$ cat config.mk
export PLATFORM = ihp-sg13g2
export DESIGN_NAME = uart_cmd_decoder_flat
export DESIGN_NICKNAME = d
export VERILOG_FILES = /design/src/rtl/uart_cmd_decoder_pkg.sv /design/src/rtl/uart_cmd_decoder_if.sv /design/src/rtl/uart_cmd_decoder_resp_sender.sv /design/src/rtl/uart_cmd_decoder.sv /design/src/flat_wrapper.sv
export SDC_FILE = /design/constraint.sdc
export NUM_CORES = 1
export LEC_CHECK = 0
export ABC_CLOCK_PERIOD_IN_PS = 1750
export BUFFER_PORTS_ARGS = -buffer_cell sg13g2_buf_2
export CORE_UTILIZATION = 56
export DETAILED_ROUTE_END_ITERATION = 16
export GPL_TIMING_DRIVEN = 0
export PLACE_DENSITY_LB_ADDON = 0.2
export SYNTH_ARGS = -nofsm -noshare
export SYNTH_HDL_FRONTEND = slang
export SYNTH_SLANG_ARGS = --single-unit
$ cat constraint.sdc
create_clock -name clk -period 1.75 [get_ports clk]
set_input_delay 0.35 -clock clk [delete_from_list [all_inputs] [get_ports clk]]
set_output_delay 0.35 -clock clk [all_outputs]
set_load 0.02 [all_outputs]
$ cat src/rtl/uart_cmd_decoder_pkg.sv
// Shared byte constants, state encodings and helpers for the UART command decoder
// and its response sender.
package uart_cmd_decoder_pkg;

    localparam logic [7:0] CMD_ON      = 8'h2A;
    localparam logic [7:0] CMD_OFF     = 8'h93;
    localparam logic [7:0] CMD_TOGGLE  = 8'hC3;
    localparam logic [7:0] CMD_SET_MOD = 8'h5A;
    localparam logic [7:0] RSP_ACK     = 8'h6B;
    localparam logic [7:0] RSP_NACK    = 8'hE1;

    // Last wait cycle (0-based) for uart_tx to raise busy after a launch
    localparam logic [1:0] TX_BUSY_WAIT_LAST = 2'd3;

    typedef enum logic [1:0] {
        ST_IDLE    = 2'd0,
        ST_GET_ARG = 2'd1,
        ST_GET_CHK = 2'd2
    } parse_state_e;

    typedef enum logic [1:0] {
        SLOT_EMPTY   = 2'd0,
        SLOT_PEND    = 2'd1,
        SLOT_WAIT_HI = 2'd2,
        SLOT_WAIT_LO = 2'd3
    } slot_state_e;

    function automatic logic [7:0] set_mod_check(input logic [7:0] arg);
        return CMD_SET_MOD ^ arg;
    endfunction

endpackage

$ cat src/rtl/uart_cmd_decoder_if.sv
// Byte-level link between uart_rx/uart_tx (master side) and the command decoder (slave side).
interface uart_cmd_decoder_if;
    logic [7:0] rx_data;
    logic       rx_done;
    logic       parity_error;
    logic       tx_busy;
    logic [7:0] tx_data;
    logic       start_tx;

    modport master (
        output rx_data, rx_done, parity_error, tx_busy,
        input  tx_data, start_tx
    );

    modport slave (
        input  rx_data, rx_done, parity_error, tx_busy,
        output tx_data, start_tx
    );
endinterface

$ cat src/rtl/uart_cmd_decoder_resp_sender.sv
// One-entry response slot feeding uart_tx: launches a byte when tx is idle, then waits for
// the busy high/low cycle (or a short no-answer window) before accepting the next response.
module uart_cmd_decoder_resp_sender
    import uart_cmd_decoder_pkg::*;
(
    input  logic       clk,
    input  logic       reset,
    input  logic       push,
    input  logic [7:0] push_byte,
    input  logic       tx_busy,
    output logic [7:0] tx_data,
    output logic       start_tx,
    output logic       drop
);

    slot_state_e slot_q, slot_d;
    logic [7:0]  tx_data_q, tx_data_d;
    logic [1:0]  wait_q, wait_d;
    logic        start_s;
    logic        drop_s;

    // Slot state, launch decision and overwrite/drop detection
    always_comb begin
        slot_d    = slot_q;
        tx_data_d = tx_data_q;
        wait_d    = wait_q;
        start_s   = 1'b0;
        drop_s    = 1'b0;
        case (slot_q)
            SLOT_EMPTY: begin
                if (push) begin
                    tx_data_d = push_byte;
                    slot_d    = SLOT_PEND;
                end
            end
            SLOT_PEND: begin
                // A byte launching this cycle is committed; a concurrent push loses
                if (!tx_busy) begin
                    start_s = 1'b1;
                    slot_d  = SLOT_WAIT_HI;
                    wait_d  = 2'd0;
                    drop_s  = push;
                end else if (push) begin
                    tx_data_d = push_byte;
                    drop_s    = 1'b1;
                end
            end
            SLOT_WAIT_HI: begin
                drop_s = push;
                if (tx_busy) begin
                    slot_d = SLOT_WAIT_LO;
                end else if (wait_q == TX_BUSY_WAIT_LAST) begin
                    slot_d = SLOT_EMPTY;
                end else begin
                    wait_d = wait_q + 2'd1;
                end
            end
            SLOT_WAIT_LO: begin
                drop_s = push;
                if (!tx_busy) begin
                    slot_d = SLOT_EMPTY;
                end
            end
            default: begin
                slot_d = SLOT_EMPTY;
            end
        endcase
    end

    // Slot registers
    always_ff @(posedge clk or posedge reset) begin
        if (reset) begin
            slot_q    <= SLOT_EMPTY;
            tx_data_q <= 8'h00;
            wait_q    <= 2'd0;
        end else begin
            slot_q    <= slot_d;
            tx_data_q <= tx_data_d;
            wait_q    <= wait_d;
        end
    end

    assign tx_data  = tx_data_q;
    assign start_tx = start_s;
    assign drop     = drop_s;

endmodule

$ cat src/rtl/uart_cmd_decoder.sv
// Parses 1-byte (ON/OFF/TOGGLE) and 3-byte (SET_MOD, arg, check) command frames from uart_rx,
// drives the SPWM control outputs and answers every complete frame with ACK or NACK.
module uart_cmd_decoder
    import uart_cmd_decoder_pkg::*;
#(
    parameter int TIMEOUT_CYCLES = 1200,
    parameter int CNT_W          = 8
) (
    input  logic                 clk,
    input  logic                 reset,
    uart_cmd_decoder_if.slave    bus,
    output logic                 out_enable,
    output logic [7:0]           mod_index,
    output logic                 cmd_strobe,
    output logic [CNT_W-1:0]     err_count
);

    localparam int TMO_W = $clog2(TIMEOUT_CYCLES);

    parse_state_e     state_q, state_d;
    logic [7:0]       arg_q, arg_d;
    logic [TMO_W-1:0] tmo_q, tmo_d;
    logic             out_enable_q, out_enable_d;
    logic [7:0]       mod_index_q, mod_index_d;
    logic             cmd_strobe_q, cmd_strobe_d;
    logic             resp_push_q, resp_push_d;
    logic [7:0]       resp_byte_q, resp_byte_d;
    logic [CNT_W-1:0] err_count_q, err_count_d;
    logic [CNT_W:0]   err_sum_s;
    logic             nack_s;
    logic             drop_s;
    logic             tmo_hit_s;

    assign tmo_hit_s = (tmo_q == TMO_W'(TIMEOUT_CYCLES - 1));

    // Frame parser, inter-byte timeout and saturating error counter
    always_comb begin
        state_d      = state_q;
        arg_d        = arg_q;
        tmo_d        = tmo_q;
        out_enable_d = out_enable_q;
        mod_index_d  = mod_index_q;
        cmd_strobe_d = 1'b0;
        resp_push_d  = 1'b0;
        resp_byte_d  = resp_byte_q;
        nack_s       = 1'b0;
        err_sum_s    = {(CNT_W+1){1'b0}};
        err_count_d  = err_count_q;
        case (state_q)
            ST_IDLE: begin
                tmo_d = {TMO_W{1'b0}};
                if (bus.rx_done) begin
                    if (bus.parity_error) begin
                        nack_s = 1'b1;
                    end else begin
                        case (bus.rx_data)
                            CMD_ON: begin
                                out_enable_d = 1'b1;
                                cmd_strobe_d = 1'b1;
                            end
                            CMD_OFF: begin
                                out_enable_d = 1'b0;
                                cmd_strobe_d = 1'b1;
                            end
                            CMD_TOGGLE: begin
                                out_enable_d = ~out_enable_q;
                                cmd_strobe_d = 1'b1;
                            end
                            CMD_SET_MOD: begin
                                state_d = ST_GET_ARG;
                            end
                            default: begin
                                nack_s = 1'b1;
                            end
                        endcase
                    end
                end
            end
            ST_GET_ARG: begin
                if (bus.rx_done) begin
                    tmo_d = {TMO_W{1'b0}};
                    if (bus.parity_error) begin
                        nack_s  = 1'b1;
                        state_d = ST_IDLE;
                    end else begin
                        arg_d   = bus.rx_data;
                        state_d = ST_GET_CHK;
                    end
                end else if (tmo_hit_s) begin
                    nack_s  = 1'b1;
                    state_d = ST_IDLE;
                    tmo_d   = {TMO_W{1'b0}};
                end else begin
                    tmo_d = tmo_q + TMO_W'(1);
                end
            end
            ST_GET_CHK: begin
                if (bus.rx_done) begin
                    tmo_d   = {TMO_W{1'b0}};
                    state_d = ST_IDLE;
                    if (!bus.parity_error && (bus.rx_data == set_mod_check(arg_q))) begin
                        mod_index_d  = arg_q;
                        cmd_strobe_d = 1'b1;
                    end else begin
                        nack_s = 1'b1;
                    end
                end else if (tmo_hit_s) begin
                    nack_s  = 1'b1;
                    state_d = ST_IDLE;
                    tmo_d   = {TMO_W{1'b0}};
                end else begin
                    tmo_d = tmo_q + TMO_W'(1);
                end
            end
            default: begin
                state_d = ST_IDLE;
                tmo_d   = {TMO_W{1'b0}};
            end
        endcase

        // Every applied command is ACKed; everything else that completes a frame is NACKed
        if (cmd_strobe_d) begin
            resp_push_d = 1'b1;
            resp_byte_d = RSP_ACK;
        end else if (nack_s) begin
            resp_push_d = 1'b1;
            resp_byte_d = RSP_NACK;
        end else begin
            resp_push_d = 1'b0;
        end

        err_sum_s = {1'b0, err_count_q} + {{CNT_W{1'b0}}, nack_s} + {{CNT_W{1'b0}}, drop_s};
        if (err_sum_s[CNT_W]) begin
            err_count_d = {CNT_W{1'b1}};
        end else begin
            err_count_d = err_sum_s[CNT_W-1:0];
        end
    end

    // Parser and output registers
    always_ff @(posedge clk or posedge reset) begin
        if (reset) begin
            state_q      <= ST_IDLE;
            arg_q        <= 8'h00;
            tmo_q        <= {TMO_W{1'b0}};
            out_enable_q <= 1'b0;
            mod_index_q  <= 8'h00;
            cmd_strobe_q <= 1'b0;
            resp_push_q  <= 1'b0;
            resp_byte_q  <= 8'h00;
            err_count_q  <= {CNT_W{1'b0}};
        end else begin
            state_q      <= state_d;
            arg_q        <= arg_d;
            tmo_q        <= tmo_d;
            out_enable_q <= out_enable_d;
            mod_index_q  <= mod_index_d;
            cmd_strobe_q <= cmd_strobe_d;
            resp_push_q  <= resp_push_d;
            resp_byte_q  <= resp_byte_d;
            err_count_q  <= err_count_d;
        end
    end

    uart_cmd_decoder_resp_sender u_resp_sender (
        .clk       (clk),
        .reset     (reset),
        .push      (resp_push_q),
        .push_byte (resp_byte_q),
        .tx_busy   (bus.tx_busy),
        .tx_data   (bus.tx_data),
        .start_tx  (bus.start_tx),
        .drop      (drop_s)
    );

    assign out_enable = out_enable_q;
    assign mod_index  = mod_index_q;
    assign cmd_strobe = cmd_strobe_q;
    assign err_count  = err_count_q;

endmodule
$ cat src/flat_wrapper.sv
// flat-port wrapper written by rule: the top's interface ports become plain ports
module uart_cmd_decoder_flat import uart_cmd_decoder_pkg::*;
#(
    parameter int TIMEOUT_CYCLES = 1200,
    parameter int CNT_W          = 8
)
  (clk, reset, out_enable, mod_index, cmd_strobe, err_count, bus_rx_data, bus_rx_done, bus_parity_error, bus_tx_busy, bus_tx_data, bus_start_tx);
  uart_cmd_decoder_if bus_i ();
  input  logic clk;
  input  logic reset;
  output logic out_enable;
  output logic [7:0] mod_index;
  output logic cmd_strobe;
  output logic [CNT_W-1:0] err_count;
  input wire logic [$bits(bus_i.rx_data)-1:0] bus_rx_data;
  input wire logic [$bits(bus_i.rx_done)-1:0] bus_rx_done;
  input wire logic [$bits(bus_i.parity_error)-1:0] bus_parity_error;
  input wire logic [$bits(bus_i.tx_busy)-1:0] bus_tx_busy;
  output wire logic [$bits(bus_i.tx_data)-1:0] bus_tx_data;
  output wire logic [$bits(bus_i.start_tx)-1:0] bus_start_tx;
  assign bus_i.rx_data = bus_rx_data;
  assign bus_i.rx_done = bus_rx_done;
  assign bus_i.parity_error = bus_parity_error;
  assign bus_i.tx_busy = bus_tx_busy;
  assign bus_tx_data = bus_i.tx_data;
  assign bus_start_tx = bus_i.start_tx;
  uart_cmd_decoder #(.TIMEOUT_CYCLES(TIMEOUT_CYCLES), .CNT_W(CNT_W)) u_core (.clk(clk), .reset(reset), .bus(bus_i), .out_enable(out_enable), .mod_index(mod_index), .cmd_strobe(cmd_strobe), .err_count(err_count));
endmodule
==> results of run 1 <==
[critical path, delay by kind of cell, from the launching register on]
family          cells  cell delay, ps
mux                 1             160
flops               1             240
compound gates      1             160
simple gates        5             860
[state kept, by name (all words and copies together), names as in the netlist]
name / cells
u_core.tmo_q: 11
u_core.resp_push_q: 1
u_core.resp_byte_q: 3
u_core.u_resp_sender.tx_data: 3
u_core.arg_q: 8
u_core.cmd_strobe: 1
u_core.u_resp_sender.wait_q: 2
u_core.err_count: 8
u_core.state_q: 2
u_core.u_resp_sender.slot_q: 2
u_core.mod_index: 8
u_core.out_enable: 1
[routing by layer]
| metal | up-vias | wire length, um | GRT usage (%) |
|---|---|---|---|
| Metal5 | - | 0 | 0 |
| Metal4 | 0 | 82 | 0 |
| Metal3 | 22 | 3020 | 9.72 |
| Metal2 | 792 | 3880 | 18.0 |
| Metal1 | 967 | - | - |
[cells by family (layout without fill, tap and decap cells)]
family,Yosys count,after routing
other,1,2
buffers and inverters,22,83
AND/OR/NAND/NOR,93,93
XOR/XNOR,19,19
multiplexers,27,27
flip-flops,50,50
AO/OA/AOI/OAI,26,26
[metrics by stage]
stage / cell area, um2 / power [mW] / setup slack [ps] / utilization (%) / instances
after floorplan: 4460 / 2.08 / 318 / - / 239
after global placement: 4790 / 2.20 / -44.9 / 62.0 / 275
after detailed placement: 4860 / 2.23 / 47.8 / 63.0 / 285
after CTS: 5020 / 2.67 / 177 / 65.1 / 300
after global routing: 5020 / 2.76 / 6.44 / 65.1 / 300
final: 5020 / 2.65 / 216 / 65.1 / 300
[worst min path at each step]
stage,start,end,cells past startpoint
2_1_floorplan,u_core.resp_byte_q[7],u_core.resp_byte_q[7],2
3_3_place_gp,u_core.resp_byte_q[7],u_core.resp_byte_q[7],2
3_5_place_dp,u_core.out_enable,u_core.out_enable,2
4_1_cts,u_core.out_enable,u_core.out_enable,2
5_1_grt,bus_rx_data[2],u_core.arg_q[2],2
6_report,u_core.out_enable,u_core.out_enable,2
[cells in the final DEF, fill, tap and decap left out, drive strengths merged]
cell,count
nand3,9
a221oi,1
a21oi,10
a22oi,1
and2,3
mux2,27
nand2,14
o21ai,10
nand3b,3
xor2,9
a21o,4
nor3,11
buf,63
nand4,6
and3,3
nor4,4
nand2b,10
inv,20
tielo,2
xnor2,10
nor2b,3
and4,1
dfrbpq,50
or2,3
nor2,23
[final cells by class]
cell class	count	area, um2
plain buffers	8	58.1
clock buffers	9	131
clock inverters	6	32.7
fillers	393	2700
inverters	14	76.2
multi-input cells	165	1860
flip-flops and latches	50	2450
tie cells	2	14.5
repair buffers	46	399
[power groups by stage]
stage / logic (mW) / clock network, mW / registers [mW]
3_5_place_dp: 0.409 / 0 / 1.82
3_3_place_gp: 0.388 / 0 / 1.81
4_1_cts: 0.411 / 0.461 / 1.80
5_1_grt: 0.447 / 0.502 / 1.81
6_report: 0.408 / 0.448 / 1.80
2_1_floorplan: 0.238 / 0 / 1.84
==> out/metrics.cfg, run 1 <==
[run_status]
status=finished, final reports clean

[floorplan]
die_h_um=124
dieArea_mm2=0.0154
num_tap_cells=0
core_mm2=0.00772
ios=40
core.rowCount=23
initial_utilization_pct=57.7
die_w_um=124

[grt]
grt_pass1_vias=1901
antenna_found_initial=0
grt_pass1_wl_um=11600
grt_usage_pct=6.67
overflow=0
grt_max_degree=9

[place]
portBuffers=36
dp_hpwl_um=5360
gp_congestion=0.486

[detailed_routing]
first_iter_violations=116
via_count=1781
final_antenna_net_count=0
dr.pass1.iters=4
drc=0
vias_per_cell=5.94
drt-total-wl_um=6980
wl_per_cell_um=23.3

[setup_path]
worstPathArrival_ps=1650
worstPathRequired_ps=1870
start_kind=flop
cp_max_fo=5
path_cells=nand4_1 -> nor4_2 -> nand2_1 -> a21o_1 -> nand3_1 -> nand3_1 -> mux2_1
max_stage_delay_ps=280
critPathKind=flop to flop
endpoint=u_core.err_count[6]
cp-startpoint=u_core.tmo_q[0]
worst-r2r-cell-count=7
timing.rr.start=u_core.tmo_q[0]
cp_slowest_cell=nor4_2
cp_common_cell=nand3_1
r2r-end=u_core.err_count[6]
ff2ff_setup_slack_ps=220
endpoint_kind=flop

[pwr]
swShare_pct=21.4
switching_power_mw=0.568
ir_drop_v=0.00304
powerDensity_mw_per_mm2=528
intPower_mw=2.08
p_comb_share_pct=15.4
p_leak_nw=192
clock_power_share_pct=16.9
p_seq_share_pct=67.7

[synthesis]
syn_inst=238
avgSynthCellArea_um2=18.7
yosysMostFrequentCell=dfrbpq_1
ys_seq_elements=50
seq_area_frac_synth_pct=55.0
synth_mux_area_share_pct=11.0
yosysTopAreaCell=dfrbpq_1
synth-warning-count=1
synth-compound-area-share_pct=5.78
synth-simple-area-share_pct=18.9
synth_xor_area_share_pct=6.19
yosys_most_used_dff=dfrbpq_1
synth_common_cells=50 x dfrbpq_1, 27 x mux2_1, 23 x nor2_1
netlist_area_mm2=0.00445
synth_comb_area_leader=simple AND/OR/NAND/NOR gates
yosys-top-cells-area=dfrbpq_1 55%, mux2_1 11%, nor2_1 3.7%, xnor2_1 3.3%, xor2_1 2.9%
ys_types=27
yosysTopAreaCellShare_pct=55.0

[clocking]
cts-htree-levels=3
cts_resized=0
postCtsHoldBufs=0
ctsLongestPathBuffers=2
cts_setup_buffers=0
clkLatencyLatePin_ps=230
numCtsBuffers=9
numClockSinks=50
clk_pin_slew_ps=50
cts_tree=done
cts-root-buf=buf_4

[flow_run]
maxCapViolCount=0

[timing]
finClkSkew_ps=5.71
setup_violations=0
drv_slew=0
relSlewSlack_pct=87.7
fin_crit_sh_pct=87.6
hold_ws_ps=301
tns_ps=0
period_needed_ps=1530
tightest_slew_ps=307
grt_setup_unrepaired=no
clock.fmax_mhz=652
finalHoldViolCount=0
drv_fanout=0

[final_layout]
area_growth_pct=12.8
antenna_cells=0
drive_above_1_share_pct=15.7
nNetsFinal=309

[hold_path]
min_path_type=flop to flop

Power figures use the tool's default switching activity.
==> run 2, diff against run 1 <==
--- a/config.mk
+++ b/config.mk
@@ -5,9 +5,9 @@
 export SDC_FILE = /design/constraint.sdc
 export NUM_CORES = 1
 export LEC_CHECK = 0
-export ABC_CLOCK_PERIOD_IN_PS = 1750
+export ABC_CLOCK_PERIOD_IN_PS = 1400
 export BUFFER_PORTS_ARGS = -buffer_cell sg13g2_buf_2
-export CORE_UTILIZATION = 56
+export CORE_UTILIZATION = 51
 export DETAILED_ROUTE_END_ITERATION = 16
 export GPL_TIMING_DRIVEN = 0
 export PLACE_DENSITY_LB_ADDON = 0.2
==> constraint.sdc (replaced) <==
create_clock -name clk -period 1.4 [get_ports clk]
set_input_delay 0.28 -clock clk [delete_from_list [all_inputs] [get_ports clk]]
set_output_delay 0.28 -clock clk [all_outputs]
set_load 0.02 [all_outputs]
==> run 2 against run 1 <==
  * The flow now finishes with violations (setup timing)
  * Power rose by 26%
  * Sequential share of layout area fell by 1.6 points
  * Clock power rose by 27%
  * Register-to-register slack got worse by 270 ps
  * Die area rose by 7.0%
  * Via count rose by 2.5%
  * Clock skew rose by 0.51 ps
  * Highest routed layer unchanged
  * Critical path depth rose by 2
  * First-iteration DRC count fell by 14%
==> out/metrics.cfg, run 2 (same netlist as run 1, synthesis figures left out) <==
[pwr]
power.total_mw=3.33
powerDensity_mw_per_mm2=639
ir_drop_v=0.00473
p_leak_nw=227

[final_layout]
fin_cells=319
largest_register_ffs=11
area_growth_pct=17.1
final_area_mm2=0.00521
nFillCells=441
nNetsFinal=328
multi_input_area_mm2=0.00190
drive_above_1_share_pct=19.1
layout_common_cells=44 x dfrbpq_1, 37 x buf_2, 35 x buf_1, 27 x mux2_1, 22 x nor2_1
regMostFlops=u_core.tmo_q
final_common_cell=dfrbpq_1
seqCellArea_mm2=0.00246
antenna_cells=0

[timing]
period_needed_ps=1450
tightest_slew_ps=280
fin_crit_sh_pct=104
tns_ps=-262
drv_slew=0
clock.fmax_mhz=689
finClkSkew_ps=6.23
finalHoldViolCount=0
setup_violations=9
drv_fanout=0
grt_setup_unrepaired=yes
relSlewSlack_pct=88.8
layout_setup_ws_ps=-51.2

[place]
dp_hpwl_um=5210
dp.cells=285
place_area_mm2=0.00486
gp_congestion=0.505
portBuffers=36

[floorplan]
die_w_um=128
die_h_um=128
num_tap_cells=0
ios=40
initial_utilization_pct=52.7
core.rowCount=24
core_mm2=0.00845
dieArea_mm2=0.0165

[clocking]
numCtsBuffers=9
clkLatencyLatePin_ps=240
postCtsHoldBufs=0
cts_tree=done
cts-htree-levels=3
cts-root-buf=buf_4
clk_pin_slew_ps=50
ctsLongestPathBuffers=2
numClockSinks=50

[setup_path]
endpoint_kind=flop
start_kind=flop
cp_max_fo=5
worstPathArrival_ps=1570
critPathKind=flop to flop
worstPathRequired_ps=1520

[flow_run]
maxCapViolCount=0

[detailed_routing]
final_antenna_net_count=0
wl_per_cell_um=22.8
drt-total-wl_um=7280
vias_per_cell=5.72
first_iter_violations=100
dr.pass1.iters=4
drc=0
via_count=1826

[hold_path]
min_path_type=input pin to flop

[grt]
grt_pass1_wl_um=11300
overflow=0
grt_usage_pct=6.29
grt_util_metal2_pct=16.4
grtUsagemetal3_pct=9.60
grt_pass1_vias=1848
grt_max_degree=9
antenna_found_initial=0
gr-usage-metal4_pct=0
grt.busiest_layer=Metal2

[run_status]
failed_checks=setup timing
status=finished, violations left

## run 2: cell types whose count changed in the layout (fill, tap and decap cells not counted), sizes merged
cell,previous run,this run
buf,63,82
## run 2: layout make-up
class	count	area share, %
buffer	8	1.11
clock buffer	9	2.51
clock inverter	6	0.626
inverter	14	1.46
multi-input combinational	165	36.4
sequential	50	47.2
tie	2	0.278
timing repair buffer	65	10.5
## run 2: path summary, 6_finish.rpt
path                                        from                              to  slack [ps]  cells past startpoint
hold / removal                       bus_tx_busy  u_core.u_resp_sender.slot_q[0]         250                      2
setup / recovery                 u_core.tmo_q[2]             u_core.err_count[3]         -50                      9
min in group asynchronous                  reset             u_core.err_count[7]         380                      3
max in group asynchronous                  reset             u_core.mod_index[3]         650                      4
setup reg to reg                 u_core.tmo_q[2]             u_core.err_count[3]         -50                      9
hold reg to reg            u_core.resp_byte_q[7]           u_core.resp_byte_q[7]         290                      2
## run 2: timing repair
action	in CTS	in global routing
setup buffers	13	8
gates resized for setup	3	10
setup endpoints to repair	8	10
pin swaps	3	10
hold endpoints to repair	0	0
## run 2: routing by layer
| metal | vias to the layer above | wire [um] |
|---|---|---|
| Metal2 | 800 | 4020 |
| Metal4 | 0 | 149 |
| Metal5 | - | 0 |
| Metal1 | 1003 | - |
| Metal3 | 23 | 3110 |
## run 2: worst max-delay path: stages (launching register included)
cell and delay, ps:
dfrbpq_2 200, nand4_1 160, nor4_2 260, nand2_1 110
a21o_1 140, nand3_1 50, buf_4 110, buf_1 70
nand3_1 90, mux2_1 150
## run 2: report_power, final
part | internal [mW] | switching (mW) | total, mW
clock network | 0.250 | 0.321 | 0.571
logic | 0.244 | 0.278 | 0.522
registers | 2.12 | 0.118 | 2.24
total | 2.62 | 0.717 | 3.33
## run 2: stage by stage
step                      hold WS (ps)  setup WS, ps  utilization (%)
after detailed placement           284          -259             57.5
after floorplan                    268          37.6                -
after global placement             280          -355             56.7
after global routing               229          -136             61.7
final                              254         -51.2             61.7
after CTS                          242         -4.43             60.8
==> run 3, diff against run 2 <==
--- a/config.mk
+++ b/config.mk
@@ -5,9 +5,11 @@
 export SDC_FILE = /design/constraint.sdc
 export NUM_CORES = 1
 export LEC_CHECK = 0
+export ABC_AREA = 1
 export ABC_CLOCK_PERIOD_IN_PS = 1400
 export BUFFER_PORTS_ARGS = -buffer_cell sg13g2_buf_2
 export CORE_UTILIZATION = 51
+export CTS_CLUSTER_DIAMETER = 150
 export DETAILED_ROUTE_END_ITERATION = 16
 export GPL_TIMING_DRIVEN = 0
 export PLACE_DENSITY_LB_ADDON = 0.2
==> run 3 against run 2 <==
  * Largest cell class unchanged
  * Largest power group unchanged
  * Critical path depth up 5
  * Via count grew 7.6%
  * Non-clock buffer count is 1 lower
  * The flow still finishes with violations (setup timing)
  * Critical path type unchanged
==> out/metrics.cfg, run 3 <==
[setup_path]
ff2ff_setup_slack_ps=-100
max_stage_delay_ps=210
path_cells=inv_4 -> nor4_2 -> nand4_1 -> nor2_2 -> a21oi_2 -> nand2_2 -> nand2_2 -> nand2_2 -> nand4_1 -> buf_2 -> buf_1 -> nor2_2 -> xnor2_1 -> nand2_2
timing.rr.start=u_core.tmo_q[10]
worstPathArrival_ps=1620
worst-r2r-cell-count=14
critPathKind=flop to flop
cp_common_cell=nand2_2
cp_slowest_cell=dfrbpq_2
r2r-end=u_core.err_count[5]
worstPathRequired_ps=1520
start_kind=flop
endpoint_kind=flop
cp_max_fo=3

[timing]
period_needed_ps=1500
setup_violations=8
finClkSkew_ps=8.73
grt_setup_unrepaired=yes
finalHoldViolCount=0
relSlewSlack_pct=90.3
clock.fmax_mhz=665
drv_slew=0
drv_fanout=0
fin_crit_sh_pct=107
tightest_slew_ps=242
layout_setup_ws_ps=-103

[synthesis]
avgSynthCellArea_um2=15.9
synth-warning-count=1
yosysTopAreaCell=dfrbpq_1
synth_common_cells=50 x dfrbpq_1, 47 x nand2_1, 38 x inv_1
syn_inst=276
netlist_area_mm2=0.00439
ys_seq_elements=50
yosysMostFrequentCell=dfrbpq_1
yosysTopAreaCellShare_pct=55.8
yosys-top-cells-area=dfrbpq_1 56%, nand2_1 7.8%, inv_1 4.7%, nor2_1 4.5%, o21ai_1 3.9%
yosys_most_used_dff=dfrbpq_1
ys_types=27
seq_area_frac_synth_pct=55.8

[hold_path]
min_to=u_core.u_resp_sender.slot_q[0]
hp-start=bus_tx_busy
min_path_type=input pin to flop
hold_depth=3

[place]
portBuffers=37
dp.cells=325
gp_congestion=0.492
pre_cts_ws_ps=-481
dp_hpwl_um=5360

[clocking]
cts_tree=done
clk_pin_slew_ps=50
ctsLongestPathBuffers=2
numClockSinks=50
cts-root-buf=buf_4
numCtsBuffers=9
cts-htree-levels=3
clkLatencyLatePin_ps=230
postCtsHoldBufs=0

[grt]
overflow=0
grt_pass1_vias=2040
grt_max_degree=9
antenna_found_initial=0
grt_pass1_wl_um=11800
grt_usage_pct=6.54

[floorplan]
num_tap_cells=0
die_w_um=128
die_h_um=128
initial_utilization_pct=52.5
core_mm2=0.00836
ios=40
dieArea_mm2=0.0163
core.rowCount=24

[run_status]
failed_checks=setup timing
status=finished, violations left

[pwr]
powerDensity_mw_per_mm2=824
ir_drop_v=0.00673
p_leak_nw=223

[final_layout]
largest_register_ffs=11
drive_above_1_share_pct=25.0
final_common_cell=dfrbpq_1
regMostFlops=u_core.tmo_q
area_growth_pct=18.3
nNetsFinal=365
antenna_cells=0
layout_common_cells=43 x dfrbpq_1, 42 x buf_2, 40 x nand2_1, 39 x inv_1, 30 x buf_1
fin_cells=356

[detailed_routing]
vias_per_cell=5.52
via_count=1965
drt-total-wl_um=7260
first_iter_violations=140
wl_per_cell_um=20.4
final_antenna_net_count=0
drc=0
dr.pass1.iters=4

[flow_run]
maxCapViolCount=0

run 3: cell types whose count changed after synthesis, moves of 4 or more:
cell,before,now
nand2_1,14,47
inv_1,14,38
mux2_1,27,8
o21ai_1,10,19
nand2_2,0,6
nand2b_1,10,4
nand3_1,9,14
nor3_1,10,15
nor2_1,23,27
xnor2_1,10,6
run 3: through the flow:
step           total power, mW  instance area, um2  hold slack, ps  utilization (%)  TNS, ps
3_5_place_dp              3.67                4820             256             57.7    -3790
4_1_cts                   4.30                5180             230             61.9     -325
6_report                  4.28                5190             236             62.1     -688
2_1_floorplan             3.34                4410             247                -     -318
5_1_grt                   4.50                5190             234             62.1    -2050
3_3_place_gp              3.63                4740             255             56.7   -19610
run 3: how the worst max path moves through the flow:
| stage | from | cells past startpoint | slack (ps) | endpoint |
|---|---|---|---|---|
| after floorplan | u_core.tmo_q[1] | 14 | -40 | u_core.err_count[5] |
| after global placement | reset | 2 | -350 | u_core.tmo_q[1] |
| after detailed placement | bus_rx_data[4] | 17 | -480 | u_core.err_count[0] |
| after CTS | u_core.tmo_q[8] | 13 | -40 | u_core.err_count[4] |
| after global routing | u_core.tmo_q[10] | 14 | -260 | u_core.err_count[4] |
| final | u_core.tmo_q[10] | 14 | -100 | u_core.err_count[5] |
run 3: what timing repair did:
action | 4_1_cts | 5_1_grt
setup buffers | 19 | 2
gates resized for setup | 14 | 12
pin swaps | 4 | 6
endpoints found under the setup margin | 8 | 21
hold endpoints to repair | 0 | 0
run 3: worst max-delay path, delay by kind of cell (launching register included):
family,cells,cell delay [ps]
AND/OR/NAND/NOR,9,800
buffers and inverters,3,230
flip-flops,1,210
XOR/XNOR,1,110
AO/OA/AOI/OAI,1,50
run 3: cell type report:
type	count	area, um2
timing repair buffer	64	539
inverter	40	238
fill	443	3170
tie	2	14.5
clock inverter	6	32.7
buffer	8	59.9
clock buffer	9	131
multi-input combinational	177	1720
sequential	50	2460
run 3: logic make-up (layout without fill, tap and decap cells):
group / count (synthesis) / after routing / synth area share (%)
AND/OR/NAND/NOR: 126 / 126 / 23.7
flip-flops: 50 / 50 / 55.8
other: 1 / 2 / 0.165
buffers and inverters: 48 / 127 / 6.48
AO/OA/AOI/OAI: 31 / 31 / 6.61
XOR/XNOR: 12 / 12 / 3.97
multiplexers: 8 / 8 / 3.30
run 3: routing by layer:
layer / up-vias / global-route usage (%) / wire length, um
Metal5: - / 0 / 0
Metal4: 0 / 0 / 144
Metal3: 27 / 10.2 / 3230
Metal2: 866 / 16.7 / 3890
Metal1: 1072 / - / -
run 3: report_power, final:
group / switching [mW] / internal, mW / total [mW]
registers: 0.173 / 2.44 / 2.61
logic: 0.619 / 0.485 / 1.10
clock network: 0.313 / 0.250 / 0.563
total: 1.11 / 3.17 / 4.28
